Note: the PDK is modified. The flow below ran on IHP SG13G2 with a modified .lib file, in which the cells' delays, pin capacitances and power were randomly rescaled. The results are therefore not those of the original IHP SG13G2. The other PDK files (.lef, .gds, wire RC) are unchanged.

===== src/rtl/seg_bus_reader.sv =====
// seg_bus_reader
//   Watches a multiplexed 7-segment bus and recovers the 4-bit value shown
//   on each digit position. A sample must stay unchanged for STABLE_CYCLES
//   consecutive clocks before it is captured, and it is captured only once
//   per dwell. This keeps anode switching transients and ghosting from
//   corrupting the recovered values.
//
// Ports
//   clk_i          system clock
//   rst_i          asynchronous active-high reset
//   an_i           anode enables, active-low, bit n selects digit n
//   hex_i          segments, active-low, bit0 = a ... bit6 = g
//   digits_o       recovered values, nibble n belongs to digit n
//   digit_valid_o  digit n has had a good capture since reset (sticky)
//   err_o          last capture attempt on digit n held an unknown pattern
//   frame_done_o   one-cycle pulse once every position has been captured
//                  since the previous pulse
//
// Timing: the first edge that samples a stable input is edge 0. The counter
// reaches STABLE_CYCLES at edge STABLE_CYCLES, and the outputs update at
// edge STABLE_CYCLES+1.

module seg_bus_reader #(
  parameter int DIGITS        = 8,
  parameter int STABLE_CYCLES = 4
) (
  input  logic                  clk_i,
  input  logic                  rst_i,
  input  logic [DIGITS-1:0]     an_i,
  input  logic [6:0]            hex_i,
  output logic [4*DIGITS-1:0]   digits_o,
  output logic [DIGITS-1:0]     digit_valid_o,
  output logic [DIGITS-1:0]     err_o,
  output logic                  frame_done_o
);

  localparam logic [15:0] STABLE = 16'(STABLE_CYCLES);

  // s_* is the current registered sample. p_* is the sample before it. The
  // dwell counter always describes the sample held in p_*.
  logic [DIGITS-1:0] s_an, p_an;
  logic [6:0]        s_hex, p_hex;

  logic [15:0]       run_cnt, run_cnt_next;
  logic              captured, captured_next;
  logic [DIGITS-1:0] seen, seen_set, cap_mask;
  logic              qualifying, same_sample, capture;
  logic              recognised;
  logic [3:0]        value;

  // Returns {recognised, value}.
  function automatic logic [4:0] decode(input logic [6:0] seg);
    logic [4:0] r;
    case (seg)
      7'h40:   r = {1'b1, 4'h0};
      7'h79:   r = {1'b1, 4'h1};
      7'h24:   r = {1'b1, 4'h2};
      7'h30:   r = {1'b1, 4'h3};
      7'h19:   r = {1'b1, 4'h4};
      7'h12:   r = {1'b1, 4'h5};
      7'h02:   r = {1'b1, 4'h6};
      7'h78:   r = {1'b1, 4'h7};
      7'h00:   r = {1'b1, 4'h8};
      7'h10:   r = {1'b1, 4'h9};
      7'h7F:   r = {1'b1, 4'hF};  // blank digit
      default: r = {1'b0, 4'h0};
    endcase
    return r;
  endfunction

  always_comb begin
    qualifying    = ($countones(~s_an) == 1);
    same_sample   = (s_an == p_an) && (s_hex == p_hex);
    capture       = (run_cnt == STABLE) && !captured;
    run_cnt_next  = run_cnt;
    captured_next = captured | capture;

    if (!qualifying) begin
      run_cnt_next  = 16'd0;
      captured_next = 1'b0;
    end else if (!same_sample) begin
      // A new dwell starts. Clearing the flag here takes priority over a
      // capture of the previous dwell in the same cycle.
      run_cnt_next  = 16'd1;
      captured_next = 1'b0;
    end else if (run_cnt != STABLE) begin
      run_cnt_next  = run_cnt + 16'd1;
    end

    {recognised, value} = decode(p_hex);

    // A capture only occurs with a qualifying p_an, so ~p_an is one-hot.
    cap_mask = capture ? ~p_an : '0;
    seen_set = seen | cap_mask;
  end

  always_ff @(posedge clk_i or posedge rst_i) begin
    if (rst_i) begin
      s_an          <= '1;
      p_an          <= '1;
      s_hex         <= '1;
      p_hex         <= '1;
      run_cnt       <= 16'd0;
      captured      <= 1'b0;
      seen          <= '0;
      digits_o      <= '0;
      digit_valid_o <= '0;
      err_o         <= '0;
      frame_done_o  <= 1'b0;
    end else begin
      s_an     <= an_i;
      s_hex    <= hex_i;
      p_an     <= s_an;
      p_hex    <= s_hex;
      run_cnt  <= run_cnt_next;
      captured <= captured_next;

      for (int n = 0; n < DIGITS; n++) begin
        if (cap_mask[n]) begin
          if (recognised) begin
            digits_o[4*n +: 4] <= value;
            digit_valid_o[n]   <= 1'b1;
            err_o[n]           <= 1'b0;
          end else begin
            err_o[n]           <= 1'b1;
          end
        end
      end

      // The capture that completes a frame is absorbed by the clear.
      if (&seen_set) begin
        frame_done_o <= 1'b1;
        seen         <= '0;
      end else begin
        frame_done_o <= 1'b0;
        seen         <= seen_set;
      end
    end
  end

endmodule


===== config.mk =====
export PLATFORM = ihp-sg13g2
export DESIGN_NAME = seg_bus_reader
export DESIGN_NICKNAME = d
export VERILOG_FILES = /design/src/rtl/seg_bus_reader.sv
export SDC_FILE = /design/constraint.sdc
export NUM_CORES = 1
export LEC_CHECK = 0
export ABC_AREA = 1
export BUFFER_PORTS_ARGS = -buffer_cell sg13g2_buf_1
export CAP_MARGIN = 20
export CORE_AREA = 24 24 149 152
export DETAILED_ROUTE_END_ITERATION = 10
export DIE_AREA = 0 0 173 176
export LIB_FILES = /design/modified/sg13g2_stdcell_typ_1p20V_25C.lib
export PLACE_DENSITY = 0.82
export SLEW_MARGIN = 30
export SYNTH_ARGS = -nofsm -noshare
export SYNTH_HDL_FRONTEND = slang
export SYNTH_SLANG_ARGS = --single-unit

===== constraint.sdc =====
create_clock -name clk_i -period 12.64 [get_ports clk_i]
set_input_delay 1.896 -clock clk_i [delete_from_list [all_inputs] [get_ports clk_i]]
set_output_delay 1.896 -clock clk_i [all_outputs]
set_load 0.005 [all_outputs]

===== ihp-sg13g2_excerpts/config.mk =====
# From ihp-sg13g2/config.mk (excerpt)
# A value set with ?= is a default, which the design's own settings replace.
export DONT_USE_CELLS += \
sg13g2_lgcp_1 \
sg13g2_sighold \
sg13g2_slgcp_1 \
sg13g2_dfrbp_2
export MIN_ROUTING_LAYER    ?= Metal2
export MAX_ROUTING_LAYER    ?= Metal5

===== ihp-sg13g2_excerpts/tech.lef =====
# From ihp-sg13g2/lef/sg13g2_tech.lef (excerpt)
LAYER Metal1
  TYPE ROUTING ;
  DIRECTION HORIZONTAL ;
  PITCH 0.42 ;
  WIDTH 0.16 ;
END Metal1
LAYER Metal2
  TYPE ROUTING ;
  DIRECTION VERTICAL ;
  PITCH 0.48 ;
  WIDTH 0.20 ;
END Metal2
LAYER Metal3
  TYPE ROUTING ;
  DIRECTION HORIZONTAL ;
  PITCH 0.42 ;
  WIDTH 0.20 ;
END Metal3
LAYER Metal4
  TYPE ROUTING ;
  DIRECTION VERTICAL ;
  PITCH 0.48 ;
  WIDTH 0.20 ;
END Metal4
LAYER Metal5
  TYPE ROUTING ;
  DIRECTION HORIZONTAL ;
  PITCH 0.42 ;
  WIDTH 0.20 ;
END Metal5
# From ihp-sg13g2/lef/sg13g2_stdcell.lef (excerpt)
SITE CoreSite
  CLASS CORE ;
  SIZE 0.48 BY 3.78 ;
END CoreSite

===== ihp-sg13g2_excerpts/setRC.tcl =====
# From ihp-sg13g2/setRC.tcl (excerpt)
# Resistance in kohm and capacitance in pF, per um of wire. Final timing uses extracted values instead.
set_layer_rc -layer Metal2 -resistance 2.53519E-03 -capacitance 1.69121E-04
set_layer_rc -layer Metal3 -resistance 1.54329E-03 -capacitance 1.82832E-04
set_layer_rc -layer Metal4 -resistance 6.31424E-04 -capacitance 1.66454E-04
set_layer_rc -layer Metal5 -resistance 6.84051E-04 -capacitance 8.57431E-05
set_wire_rc -signal -resistance 2.07259E-03 -capacitance 1.73072E-04
set_wire_rc -clock -resistance 2.48603E-03 -capacitance 1.44812E-04

===== ihp-sg13g2_excerpts/modified/cells.lib =====
/* Modified .lib (not the original IHP SG13G2 values) */
/* Excerpt of the modified library that the flow read. It holds, for a selection of cell families,
   the type with the most instances after synthesis (run 1). It also covers part of the worst setup
   path after synthesis (run 1). Some of that path's arcs have their delay table, with only the
   index points near the path's slews and loads. The other tables are samples, cut to their first
   index points. Other cells, attributes and tables are omitted. */
/* /design/modified/sg13g2_stdcell_typ_1p20V_25C.lib (modified) */
library (sg13g2_stdcell_typ_1p20V_25C) {
  delay_model : table_lookup;
  capacitive_load_unit (1,pf);
  leakage_power_unit : "1pW";
  time_unit : "1ns";
  voltage_unit : "1V";
  nom_voltage : 1.2;
  power_lut_template (POWER_7x7ds1) {
    variable_1 : input_transition_time;
    variable_2 : total_output_net_capacitance;
  }
  lu_table_template (TIMING_DELAY_7x7ds1) {
    variable_1 : input_net_transition;
    variable_2 : total_output_net_capacitance;
  }
  power_lut_template (passive_POWER_7x1ds1) {
    variable_1 : input_transition_time;
  }
  cell (sg13g2_a21oi_1) {
    area : 9.072;
    cell_leakage_power : 59.528;
    pin (Y) {
      direction : "output";
      function : "!((A1*A2)+B1)";
      max_capacitance : 0.3;
      timing () {
        related_pin : "A1";
        timing_sense : negative_unate;
        timing_type : combinational;
        cell_rise (TIMING_DELAY_7x7ds1) {
          index_1 ("0.0186, 0.0966, 0.174");
          index_2 ("0.001, 0.0234");
          values ( \
            "0.0384664, 0.146536", \
            "0.0595712, 0.173153", \
            "0.071124, 0.195531" \
          );
        }
      }
    }
    pin (A1) {
      direction : "input";
      capacitance : 0.00388796;
      rise_capacitance : 0.00385184;
      fall_capacitance : 0.00392408;
    }
    pin (A2) {
      direction : "input";
      capacitance : 0.00393384;
      rise_capacitance : 0.00399361;
      fall_capacitance : 0.00387408;
    }
    pin (B1) {
      direction : "input";
      capacitance : 0.00371299;
      rise_capacitance : 0.00380395;
      fall_capacitance : 0.00362205;
    }
  }
  cell (sg13g2_buf_8) {
    area : 23.5872;
    cell_leakage_power : 623.421;
    pin (X) {
      direction : "output";
      function : "A";
      max_capacitance : 2.4;
      timing () {
        related_pin : "A";
        timing_sense : positive_unate;
        timing_type : combinational;
        cell_rise (TIMING_DELAY_7x7ds1) {
          index_1 ("0.0186, 0.0966");
          index_2 ("0.001, 0.1872");
          values ( \
            "0.0865991, 0.199502", \
            "0.145202, 0.259927" \
          );
        }
      }
    }
    pin (A) {
      direction : "input";
      capacitance : 0.0115638;
      rise_capacitance : 0.0117569;
      fall_capacitance : 0.0113707;
    }
  }
  cell (sg13g2_dfrbpq_1) {
    area : 48.9888;
    cell_leakage_power : 265.468;
    pin (Q) {
      direction : "output";
      function : "IQ";
      max_capacitance : 0.3;
      timing () {
        related_pin : "CLK";
        timing_sense : non_unate;
        timing_type : rising_edge;
        cell_rise (TIMING_DELAY_7x7ds1) {
          index_1 ("0.0186, 0.0966");
          index_2 ("0.001, 0.0234");
          values ( \
            "0.168817, 0.23928", \
            "0.209394, 0.280478" \
          );
        }
      }
    }
    pin (CLK) {
      direction : "input";
      capacitance : 0.0034621;
      rise_capacitance : 0.00371169;
      fall_capacitance : 0.00317091;
      internal_power () {
        rise_power (passive_POWER_7x1ds1) {
          index_1 ("0.0186, 0.0966");
          values ( \
            "0.0157969, 0.0152445" \
          );
        }
      }
    }
    pin (D) {
      direction : "input";
      capacitance : 0.00177452;
      rise_capacitance : 0.00176191;
      fall_capacitance : 0.00178715;
    }
    pin (RESET_B) {
      direction : "input";
      capacitance : 0.00635832;
      rise_capacitance : 0.00637074;
      fall_capacitance : 0.00634798;
    }
    ff (IQ,IQN) {
      clear : "RESET_B'";
      clocked_on : "CLK";
      next_state : "D";
    }
  }
  cell (sg13g2_inv_1) {
    area : 5.4432;
    cell_leakage_power : 38.432;
    pin (Y) {
      direction : "output";
      function : "!(A)";
      max_capacitance : 0.3;
      timing () {
        related_pin : "A";
        timing_sense : negative_unate;
        timing_type : combinational;
        cell_rise (TIMING_DELAY_7x7ds1) {
          index_1 ("0.0186, 0.0966");
          index_2 ("0.001, 0.0234, 0.039");
          values ( \
            "0.0287906, 0.118856, 0.179392", \
            "0.0557668, 0.178331, 0.241279" \
          );
        }
      }
      internal_power () {
        related_pin : "A";
        rise_power (POWER_7x7ds1) {
          index_1 ("0.0186, 0.0966, 0.174");
          index_2 ("0.001, 0.0234, 0.039");
          values ( \
            "0.00153355, 0.00197206, 0.00196603", \
            "0.0015331, 0.00172796, 0.00180539", \
            "0.00171841, 0.0016717, 0.00171847" \
          );
        }
      }
    }
    pin (A) {
      direction : "input";
      capacitance : 0.00324022;
      rise_capacitance : 0.0032987;
      fall_capacitance : 0.00318175;
    }
  }
  cell (sg13g2_nand2_2) {
    area : 10.8864;
    cell_leakage_power : 97.9629;
    pin (Y) {
      direction : "output";
      function : "!(A*B)";
      max_capacitance : 0.6;
      timing () {
        related_pin : "A";
        timing_sense : negative_unate;
        timing_type : combinational;
        cell_rise (TIMING_DELAY_7x7ds1) {
          index_1 ("0.0186, 0.0966, 0.174");
          index_2 ("0.001, 0.0468");
          values ( \
            "0.0308716, 0.130907", \
            "0.0588476, 0.195322", \
            "0.0723649, 0.246074" \
          );
        }
      }
    }
    pin (A) {
      direction : "input";
      capacitance : 0.00637445;
      rise_capacitance : 0.00648001;
      fall_capacitance : 0.00626889;
    }
    pin (B) {
      direction : "input";
      capacitance : 0.00651297;
      rise_capacitance : 0.00678563;
      fall_capacitance : 0.0062403;
    }
  }
  cell (sg13g2_nor2_1) {
    area : 7.2576;
    cell_leakage_power : 49.7541;
    pin (Y) {
      direction : "output";
      function : "!(A+B)";
      max_capacitance : 0.3;
      timing () {
        related_pin : "A";
        timing_sense : negative_unate;
        timing_type : combinational;
        cell_rise (TIMING_DELAY_7x7ds1) {
          index_1 ("0.0186, 0.0966, 0.174");
          index_2 ("0.001, 0.0234");
          values ( \
            "0.0339778, 0.140063", \
            "0.0531446, 0.165272", \
            "0.0635591, 0.187269" \
          );
        }
      }
      internal_power () {
        related_pin : "B";
        rise_power (POWER_7x7ds1) {
          index_1 ("0.0186, 0.0966");
          index_2 ("0.001, 0.0234");
          values ( \
            "0.00203968, 0.00242118", \
            "0.00196351, 0.00218989" \
          );
        }
      }
    }
    pin (A) {
      direction : "input";
      capacitance : 0.00370963;
      rise_capacitance : 0.00367486;
      fall_capacitance : 0.0037444;
    }
    pin (B) {
      direction : "input";
      capacitance : 0.00356125;
      rise_capacitance : 0.00365118;
      fall_capacitance : 0.00347131;
    }
  }
  cell (sg13g2_xor2_1) {
    area : 14.5152;
    cell_leakage_power : 77.6231;
    pin (X) {
      direction : "output";
      function : "(A^B)";
      max_capacitance : 0.3;
      timing () {
        related_pin : "A";
        timing_sense : non_unate;
        timing_type : combinational;
        cell_rise (TIMING_DELAY_7x7ds1) {
          index_1 ("0.0186, 0.0966");
          index_2 ("0.001, 0.0234");
          values ( \
            "0.0510918, 0.16588", \
            "0.0759855, 0.194677" \
          );
        }
      }
    }
    pin (A) {
      direction : "input";
      capacitance : 0.00695178;
      rise_capacitance : 0.00703452;
      fall_capacitance : 0.00686902;
    }
    pin (B) {
      direction : "input";
      capacitance : 0.00621409;
      rise_capacitance : 0.00631229;
      fall_capacitance : 0.00611588;
    }
  }
}

# results with the modified .lib
Use of the excerpt's cells after synthesis (run 1)
{"cell_type": "nor2_1", "n": 111, "area_um2": 805.6}
{"cell_type": "dfrbpq_1", "n": 104, "area_um2": 5094.8}
{"cell_type": "inv_1", "n": 61, "area_um2": 332.0}
{"cell_type": "xor2_1", "n": 17, "area_um2": 246.8}
{"cell_type": "a21oi_1", "n": 15, "area_um2": 136.1}
{"cell_type": "nand2_2", "n": 11, "area_um2": 119.8}
{"cell_type": "buf_8", "n": 4, "area_um2": 94.3}
{"cell_type": "types not in the excerpt (18)", "n": 148, "area_um2": 1574.9}
{"cell_type": "total", "n": 471, "area_um2": 8404.3}

Cell delays on the worst setup path before layout (run 1)
No wires, ideal clock.
{"block": "synth_launch", "kind": "reg-to-output", "launch_clk_at_ns": 0.0000}
{"cell_type": "dfrbpq_1", "arc": "CLK to Q", "edges": "rise to rise", "in_slew_ns": 0.0000, "fanout": 2, "output_load_pF": 0.0087, "arc_delay_ns": 0.1832}
{"block": "synth_path_end", "arrival_time_ns": 0.1832, "required_time_ns": 10.7440, "slack_ns": 10.5608}

# results with the modified .lib
==> run metrics, run 1 <==
status=complete, but fails checks; failing checks=max-fanout violations; DRT iter0 DRCs=around 200; CTS buffer count=17; Final GP Congestion=~0.52; Post-Route WL=around 13000 um; RSZ-0062 raised after global routing=false; postcts setup bufs=0; n_diodes=0; # Taps=0; worst rel slew slack=73.3%; endpoint class of the critical path=asynchronous set/reset pin; Slew Viols, Final=0; Reg clk slew, reported paths=about 70 ps; Sink Count=104; YS warnings=1; Max-cap violations=0; Setup Skew=roughly 6.7 ps; period utilisation layout=between 20% and 30%; largest net degree at the start of global routing=17; cell with the most instances after synthesis=nor2_1; gr ovfl total=0; VDD IR max=between 1 and 1.5 mV; post-synth net total=slightly below 500; initial antenna violation count=0; vias in the first global route=around 3600; share of cells above drive strength 1=between 10% and 20%; post_cts resized=0; post-synth top area cell=dfrbpq_1; WP data required=roughly 13000 ps; Syn Inst Count=roughly 470; CP max stage cell=buf_1; TNS Setup=0 ps; WL/cell=23.2 um; Synth Register Bits=approximately 100; CP delay by family, top=buffers and inverters; Layout Nets=590; core area=about 16000 sq um; minimum clock period=3470 ps; Hold WC Path Type=flip-flop to flip-flop; CP Launch Type=input port; die height=between 150 and 200 um; first-pass GRT wire length=22200 um; Root Driver=buf_4; die area=around 30000 sq um; max incr delay on CP=around 450 ps; setup ws final=between 9000 and 10000 ps; initial core utilization=a little over half; Final Hold Viols=0; Vias=roughly 3400; Max Clock Freq=roughly 0.29 GHz; Worst R2R Path Depth=14; Final setup viols=0; post-route ant nets=0; top_reg_cell synth=dfrbpq_1; maximum fanout along the worst path=8; All-Layer GR Usage=6.18%; latest clock arrival within the worst-skew pair=640 ps; Pwr Density=92.0 nW/um^2; Max clock buf depth=2; share of the synthesized area in the top cell type=about three fifths; cts hold-fix bufs=0; DP HPWL=roughly 11000 um; Netlist Area Pre-Place=about 8400 sq um; Post-Place Worst Slack=approximately 8500 ps; htree depth=4; worst path bufs/invs=6; drc violations=0; Mean Syn Cell Area=about 18 sq um; most instantiated cells after synthesis=nor2_1, dfrbpq_1, inv_1; Seq/Total Area, Yosys=60.6%; Die X=about 170 um; logic depth of the worst setup path including buffers=6; crit path DAT=~3900 ps; Rows=33; max-fanout violation count=1; DR vias/cell=5.87; Worst Hold Depth=0; PortBufs=65; P_leak=approximately 210 nW; Yosys cell types=25; synth-to-layout area growth=11.7%; CP dominant cell by count=buf_1; FILL cells=780; CP cell instances=buf_1 -> inv_1 -> buf_1 -> buf_1 -> buf_1 -> buf_1; worst-margin pin slew=669 ps; DRT Pass-1 Iters=4; CTS tree=done; Area contributors post-synth=dfrbpq_1, nor2_1, nor3_1; # IOs=66; CP Class=input port to asynchronous set/reset pin
[final timing paths]
path	to	from	slack, ps
min in group asynchronous	digit_valid_o[5]	rst_i	1700
max	s_an[1]	rst_i	9170
min	p_hex[1]	s_hex[1]	250
max reg2reg	digit_valid_o[4]	p_hex[4]	10200
min reg2reg	p_hex[1]	s_hex[1]	250
max in group clk_i	digits_o[5]	digits_o[5]	9720
[final cells by class]
| type | count | area, sq um | area share, % |
|---|---|---|---|
| clock buffer | 25 | 464 | 4.95 |
| inverter | 65 | 365 | 3.89 |
| multi-input combinational | 291 | 2780 | 29.6 |
| sequential | 104 | 5090 | 54.3 |
| timing repair buffer | 94 | 682 | 7.27 |
[where the power goes]
part / internal, mW / switching, mW
logic: 0.00657 / 0.0135
clock network: 0.117 / 0.0907
registers: 0.631 / 0.00407
[cell usage in the layout (no fill, tap or decap), types with 4 or more instances in the layout]
master / instances
nor2_1: 111
dfrbpq_1: 104
buf_1: 94
inv_1: 61
nor3_1: 43
nor4_1: 24
xor2_1: 17
buf_8: 16
a21oi_1: 15
nor2_2: 12
xnor2_1: 12
nand2_2: 11
nor2b_1: 11
nand2_1: 9
buf_2: 8
nand3_1: 7
a21oi_2: 5
nor3_2: 4
[sequential cells by signal (all words and copies together), names as in the netlist]
register,count
seen,8
s_an,8
run_cnt,16
s_hex,7
p_hex,7
frame_done_o,1
err_o,8
digits_o,32
captured,1
p_an,8
digit_valid_o,8
[cell families after synthesis]
logic type	after synthesis	synth area share, %
AOI/OAI and AO/OA	22	2.78
and+or+nand+nor	240	25.3
xor gates and xnor gates	29	5.01
buffers and inverters	76	6.33
DFF	104	60.6
[routing by layer]
layer | part of all wire (%) | routed length [um] | track usage (%) | up-vias
Metal1 | - | - | - | 1788
Metal2 | 52 | 6930 | 15.5 | 1541
Metal3 | 46 | 6180 | 9.80 | 63
Metal4 | 2.1 | 276 | 0.146 | 4
Metal5 | 0.12 | 16 | 0 | -
[per-stage QoR]
step	hold WS [ps]	cell area, sq um	instances	total power, mW	utilization, %
after floorplan	225	8400	471	0.668	-
after global placement	232	8920	554	0.667	57.3
after detailed placement	233	8920	554	0.668	57.3
after CTS	255	9380	579	0.868	60.3
after global routing	259	9380	579	0.882	60.3
final	251	9380	579	0.864	60.3
Note: power is estimated with default switching activity, not from simulation.
==> run 2: changes to the inputs <==
Clock period 12.64 ns to 3.5 ns, I/O delays scaled along.
# results with the modified .lib
==> run metrics, run 2 (synthesized netlist as in run 1, its figures left out) <==
Vias=3382 (-0.41%); minimum clock period=~2300 ps; initial antenna violation count=0 (unchanged); gr ovfl total=0 (unchanged); Max clock buf depth=2 (unchanged); vias in the first global route=3544 (-0.89%); n_diodes=0 (unchanged); DP HPWL=10600 um (-0.33%); worst rel slew slack=71.1% (-2.2 points); endpoint class of the critical path=flip-flop; Largest regs=digits_o x32, run_cnt x16; Die X=173 um (unchanged); status=complete, but fails checks; Hold WS=33.2 ps (-218 ps); WP data required=4020 ps (-9020 ps); DR vias/cell=5.77 (-1.6%); Worst R2R Path Depth=12 (-2); design area=9470 sq um (+0.97%); Pwr Density=330 nW/um^2 (+260%); worst r2r dst=seen[1]; drc violations=0 (unchanged); Max-cap violations=0 (unchanged); initial core utilization=54.0% (unchanged); Layout Nets=597 (+1.2%); CTS tree=done; post-route ant nets=0 (unchanged); Hold WC Path Type=input port to flip-flop; Final Hold Viols=0 (unchanged); max-fanout violation count=1 (unchanged); largest net degree at the start of global routing=17 (unchanged); CP Launch Type=flip-flop; FILL cells=779 (-0.13%); Min-Delay Endpoint=s_an[5]; Sink Count=104 (unchanged); commonest non-fill, non-tap cells in the layout=nor2_1, dfrbpq_1, buf_1; die height=176 um (unchanged); r2r startpoint=run_cnt[8]; Reg clk slew, reported paths=70 ps (about the same); PortBufs=65 (unchanged); postcts setup bufs=0 (unchanged); Top reg by flops=digits_o; crit path DAT=2780 ps (-1090 ps); DRT iter0 DRCs=136 (-32%); Slew Viols, Final=0 (unchanged); Setup Skew=9.10 ps (+2.36 ps); # Taps=0 (unchanged); Worst Hold Depth=2 (+2); synth-to-layout area growth=12.7%; commonest non-fill, non-tap cell in the layout=nor2_1; CTS buffer count=17 (unchanged); first-pass GRT wire length=22400 um (+0.94%); die area=30400 sq um (unchanged); Final setup viols=0 (unchanged); Rows=33 (unchanged); failing checks=max-fanout violations; CP Class=flip-flop to flip-flop; r2r setup slk=1240 ps (-8960 ps); period utilisation layout=64.7%; RSZ-0062 raised after global routing=false; All-Layer GR Usage=6.23% (+0.041 points); WL/cell=23.1 um (-0.16%); TNS Setup=0 ps (unchanged); placed inst area=8940 sq um (+0.28%); P_leak=210 nW (-0.53%); worst-margin pin slew=725 ps (+55.1 ps); Max Clock Freq=0.442 GHz; share of cells above drive strength 1=11.8% (+0.20 points); Root Driver=buf_4; latest clock arrival within the worst-skew pair=640 ps (about the same); # IOs=66 (unchanged); maximum fanout along the worst path=8 (unchanged); Final GP Congestion=0.513 (-1.9%); Post-Route WL=13500 um (+1.0%); core area=15600 sq um (unchanged); DRT Pass-1 Iters=4 (unchanged); VDD IR max=5.12 mV (+290%); Hold Crit Start=an_i[5]; max reg flops=32 (unchanged); htree depth=4 (unchanged)
run 2: changes by cell type in the layout (fill, tap and decap cells not counted):
cell / delta
dlygate4sd3_1: +4
buf_1: +2
buf_2: +1
inv_1: -1
inv_2: +1
run 2: how the worst max path moves through the flow:
stage / startpoint / end / cells past startpoint
after floorplan: rst_i / captured / 1
after global placement: run_cnt[8] / seen[2] / 12
after detailed placement: run_cnt[8] / seen[1] / 12
after CTS: run_cnt[8] / seen[1] / 12
after global routing: run_cnt[8] / seen[1] / 12
final: run_cnt[8] / seen[1] / 12
run 2: through the flow:
step                util [%]  power (mW)  cells  setup WS (ps)
floorplan                  -        2.40    471           1150
global placement        57.5        2.41    557           1390
detailed placement      57.5        2.41    557           1240
CTS                     60.4        3.13    582           1220
global route            60.9        3.19    586           1030
finish                  60.9        3.12    586           1240
run 2: final cells by class:
class                   count  area (sq um)  share of cell area, %
inverters                  65           367                   3.87
multi-input cells         291          2780                   29.3
repair buffers            101           771                   8.14
clock buffers              25           464                   4.90
flip-flops and latches    104          5090                   53.8
run 2: layer usage:
metal / wire [um] / GRT usage (%) / vias to the layer above
Metal2: 7020 / 15.6 / 1512
Metal3: 6240 / 9.90 / 57
Metal5: 0 / 0 / -
Metal1: - / - / 1813
Metal4: 282 / 0.0584 / 0
run 2: where the power goes:
part	internal (mW)	switching [mW]
logic	0.0269	0.0497
registers	2.28	0.0144
clock network	0.424	0.330
total	2.73	0.394
run 2: worst max-delay path, cell delays in order (launching register included):
cell and delay [ps]:
dfrbpq_1 230, nor4_1 190, nand2_2 160, nor3_2 170, buf_1 430, inv_1 220
nor2b_1 130, nor2_1 70, nor2_1 70, nand2_2 90, nor2_2 90, buf_1 250
nor2_1 50
run 2: timing repair:
| action | in CTS | in global routing |
|---|---|---|
| gates resized for setup | 0 | 0 |
| setup endpoints to repair | 0 | 0 |
| hold endpoints to repair | 0 | 4 |
| hold buffers | 0 | 4 |
==> run 3: changes to the inputs <==
Settings changed: ABC_AREA 1 to 0, PLACE_DENSITY 0.82 to 0.81.
Clock period 3.5 ns to 2 ns, I/O delays scaled along.
# results with the modified .lib
==> run metrics, run 3 <==
status=complete, but fails checks; failing checks=max-fanout violations; Clk pwr share=24.0% (-0.2 points); Seq/Total Area, Yosys=65.2% (+4.6 points); design area=9470 sq um (about the same); n_diodes=0 (unchanged); most instantiated cells after synthesis=dfrbpq_1, mux2_1, inv_1; setup ws final=49.3 ps (-1190 ps); CTS tree=done; synth-to-layout area growth=21.2%; combinational power share=2.4% (about the same); max-fanout violation count=1 (unchanged); CP Class=flip-flop to flip-flop; cell with the most instances after synthesis=dfrbpq_1; Reg clk slew, reported paths=70 ps (about the same); PortBufs=65 (unchanged); Yosys cell types=27 (+8.0%); gr ovfl total=0 (unchanged); GRT Max-Usage Layer=Metal2; Max Clock Freq=0.513 GHz (+16%); die area=30400 sq um (unchanged); Max clock buf depth=2 (unchanged); worst path bufs/invs=2 (-1); core area=15600 sq um (unchanged); WL/cell=25.7 um (+11%); Layout Nets=512 (-14%); Rows=33 (unchanged); P_leak=219 nW (+4.3%); # Taps=0 (unchanged); Mean Syn Cell Area=22.4 sq um (+26%); Final Hold Viols=0 (unchanged); Max-cap violations=0 (unchanged); Hold WC Path Type=input port to asynchronous set/reset pin; Final GP Congestion=0.529 (+3.1%); Placed Cells=449 (-19%); initial antenna violation count=0 (unchanged); worst-margin pin slew=493 ps (-231 ps); CP max stage cell=and4_2; Post-Route WL=12900 um (-4.8%); part of the power in registers=73.6% (+0.2 points); WP data required=2520 ps (-1500 ps); latest clock arrival within the worst-skew pair=640 ps (about the same); max incr delay on CP=310 ps (-120 ps); P_int=4.79 mW (+75%); initial core utilization=50.2% (-3.8 points); Slew Viols, Final=0 (unchanged); DRT Pass-1 Iters=4 (unchanged); die height=176 um (unchanged); Sink Count=104 (unchanged); CP cell instances=or4_1 -> nor4_2 -> nand4_1 -> buf_2 -> a22oi_1 -> and4_2 -> buf_8 -> a21oi_2; Top reg by flops=digits_o; Metal4 GRT Util=0% (-0.058 points); endpoint class of the critical path=flip-flop; Root Driver=buf_4; Pwr Density=576 nW/um^2 (+75%); Area contributors post-synth=dfrbpq_1, mux2_1, xnor2_1; # IOs=66 (unchanged); largest net degree at the start of global routing=17 (unchanged); post-synth net total=366 (-25%); DR vias/cell=5.80 (+0.43%); DP HPWL=10200 um (-4.1%); Syn Inst Count=349 (-26%); share of the synthesized area in the top cell type=65.2% (+4.6 points); share of cells above drive strength 1=11.8% (about the same); max reg flops=32 (unchanged); crit path DAT=2470 ps (-310 ps); drc violations=0 (unchanged); period utilisation layout=97.5% (+33 points); first-pass GRT wire length=20500 um (-8.5%); htree depth=4 (unchanged); Final Util=60.9% (about the same); maximum fanout along the worst path=8 (unchanged); commonest non-fill, non-tap cell in the layout=buf_1; Post-Place Worst Slack=-25.7 ps (-1260 ps); CP delay by family, top=simple AND/OR/NAND/NOR gates; All-Layer GR Usage=5.83% (-0.40 points); Psw=662 uW (+68%); Netlist Area Pre-Place=7820 sq um (-7.0%); Synth Register Bits=104 (unchanged); CTS buffer count=17 (unchanged); GRT Metal2 Usage=14.5% (-1.1 points); worst rel slew slack=80.3% (+9.2 points); post-route ant nets=0 (unchanged); minimum clock period=1950 ps (-313 ps); commonest non-fill, non-tap cells in the layout=buf_1, dfrbpq_1, mux2_1; Hold WS=39.1 ps (+5.90 ps); Die X=173 um (unchanged); vias in the first global route=3000 (-15%); RSZ-0062 raised after global routing=true; Largest regs=digits_o x32, run_cnt x16; Vias=2904 (-14%); top_reg_cell synth=dfrbpq_1; post-route insts no fill=501 (-15%); GR Util Metal3=9.36% (-0.54 points); YS warnings=1 (unchanged); switching share of power=12.1% (-0.48 points); post-synth top area cell=dfrbpq_1; Final setup viols=0 (unchanged); DRT iter0 DRCs=128 (-5.9%); placed inst area=8600 sq um (-3.9%); VDD IR max=6.74 mV (+32%); Setup Skew=3.90 ps (-5.20 ps); CP Launch Type=flip-flop
[run 3: cell count changes after synthesis, moves of 19 or more]
cell / delta
nor4_1: -19
mux2_1: +41
and2_1: +21
nor2_1: -94
inv_1: -32
nor3_1: -39
[run 3: area by class of cell]
class | instances | area (sq um)
clock buffer | 25 | 464
multi-input combinational | 209 | 2570
fill | 769 | 6090
inverter | 29 | 163
sequential | 104 | 5100
timing repair buffer | 134 | 1180
[run 3: kinds of logic after synthesis]
group | Yosys count | synth area share [%]
buf+inv | 36 | 2.76
simple gates | 107 | 12.7
xor+xnor | 34 | 6.31
mux | 41 | 9.52
flops | 104 | 65.2
compound gates | 27 | 3.55
[run 3: layer usage]
| metal | wire, um | vias to the layer above |
|---|---|---|
| Metal1 | - | 1576 |
| Metal2 | 6950 | 1290 |
| Metal3 | 5780 | 38 |
| Metal4 | 175 | 0 |
| Metal5 | 0 | - |
[run 3: per-stage QoR]
| step | TNS (ps) | total power, mW |
|---|---|---|
| global route | -109 | 5.57 |
| detailed placement | -92.4 | 4.21 |
| finish | 0 | 5.45 |
| global placement | 0 | 4.20 |
| CTS | 0 | 5.48 |
| floorplan | 0 | 4.17 |
[run 3: path summary, 6_finish.rpt]
kind	startpoint	to	slack, ps	cells past startpoint
worst max-delay path	run_cnt[5]	seen[5]	50	8
worst min-delay path	rst_i	p_an[0]	40	2
worst max register to register	run_cnt[5]	seen[5]	50	8
worst min register to register	s_hex[0]	p_hex[0]	250	0
max in group asynchronous	rst_i	err_o[0]	1200	4
min in group clk_i	s_hex[0]	p_hex[0]	250	0
[run 3: power by group through the flow]
stage / Sequential [mW] / Combinational [mW] / Clock, mW
2_1_floorplan: 4.09 / 0.0720 / 0
3_3_place_gp: 4.10 / 0.105 / 0
3_5_place_dp: 4.10 / 0.109 / 0
4_1_cts: 4.01 / 0.128 / 1.34
5_1_grt: 4.01 / 0.142 / 1.41
6_report: 4.02 / 0.129 / 1.31
[run 3: timing repair]
action	CTS	global route
setup buffers	3	9
endpoints found under the hold margin	15	0
hold buffers	15	0
gates cloned	0	0
setup endpoints to repair	13	56
pin swaps	5	12
resized for setup	1	20
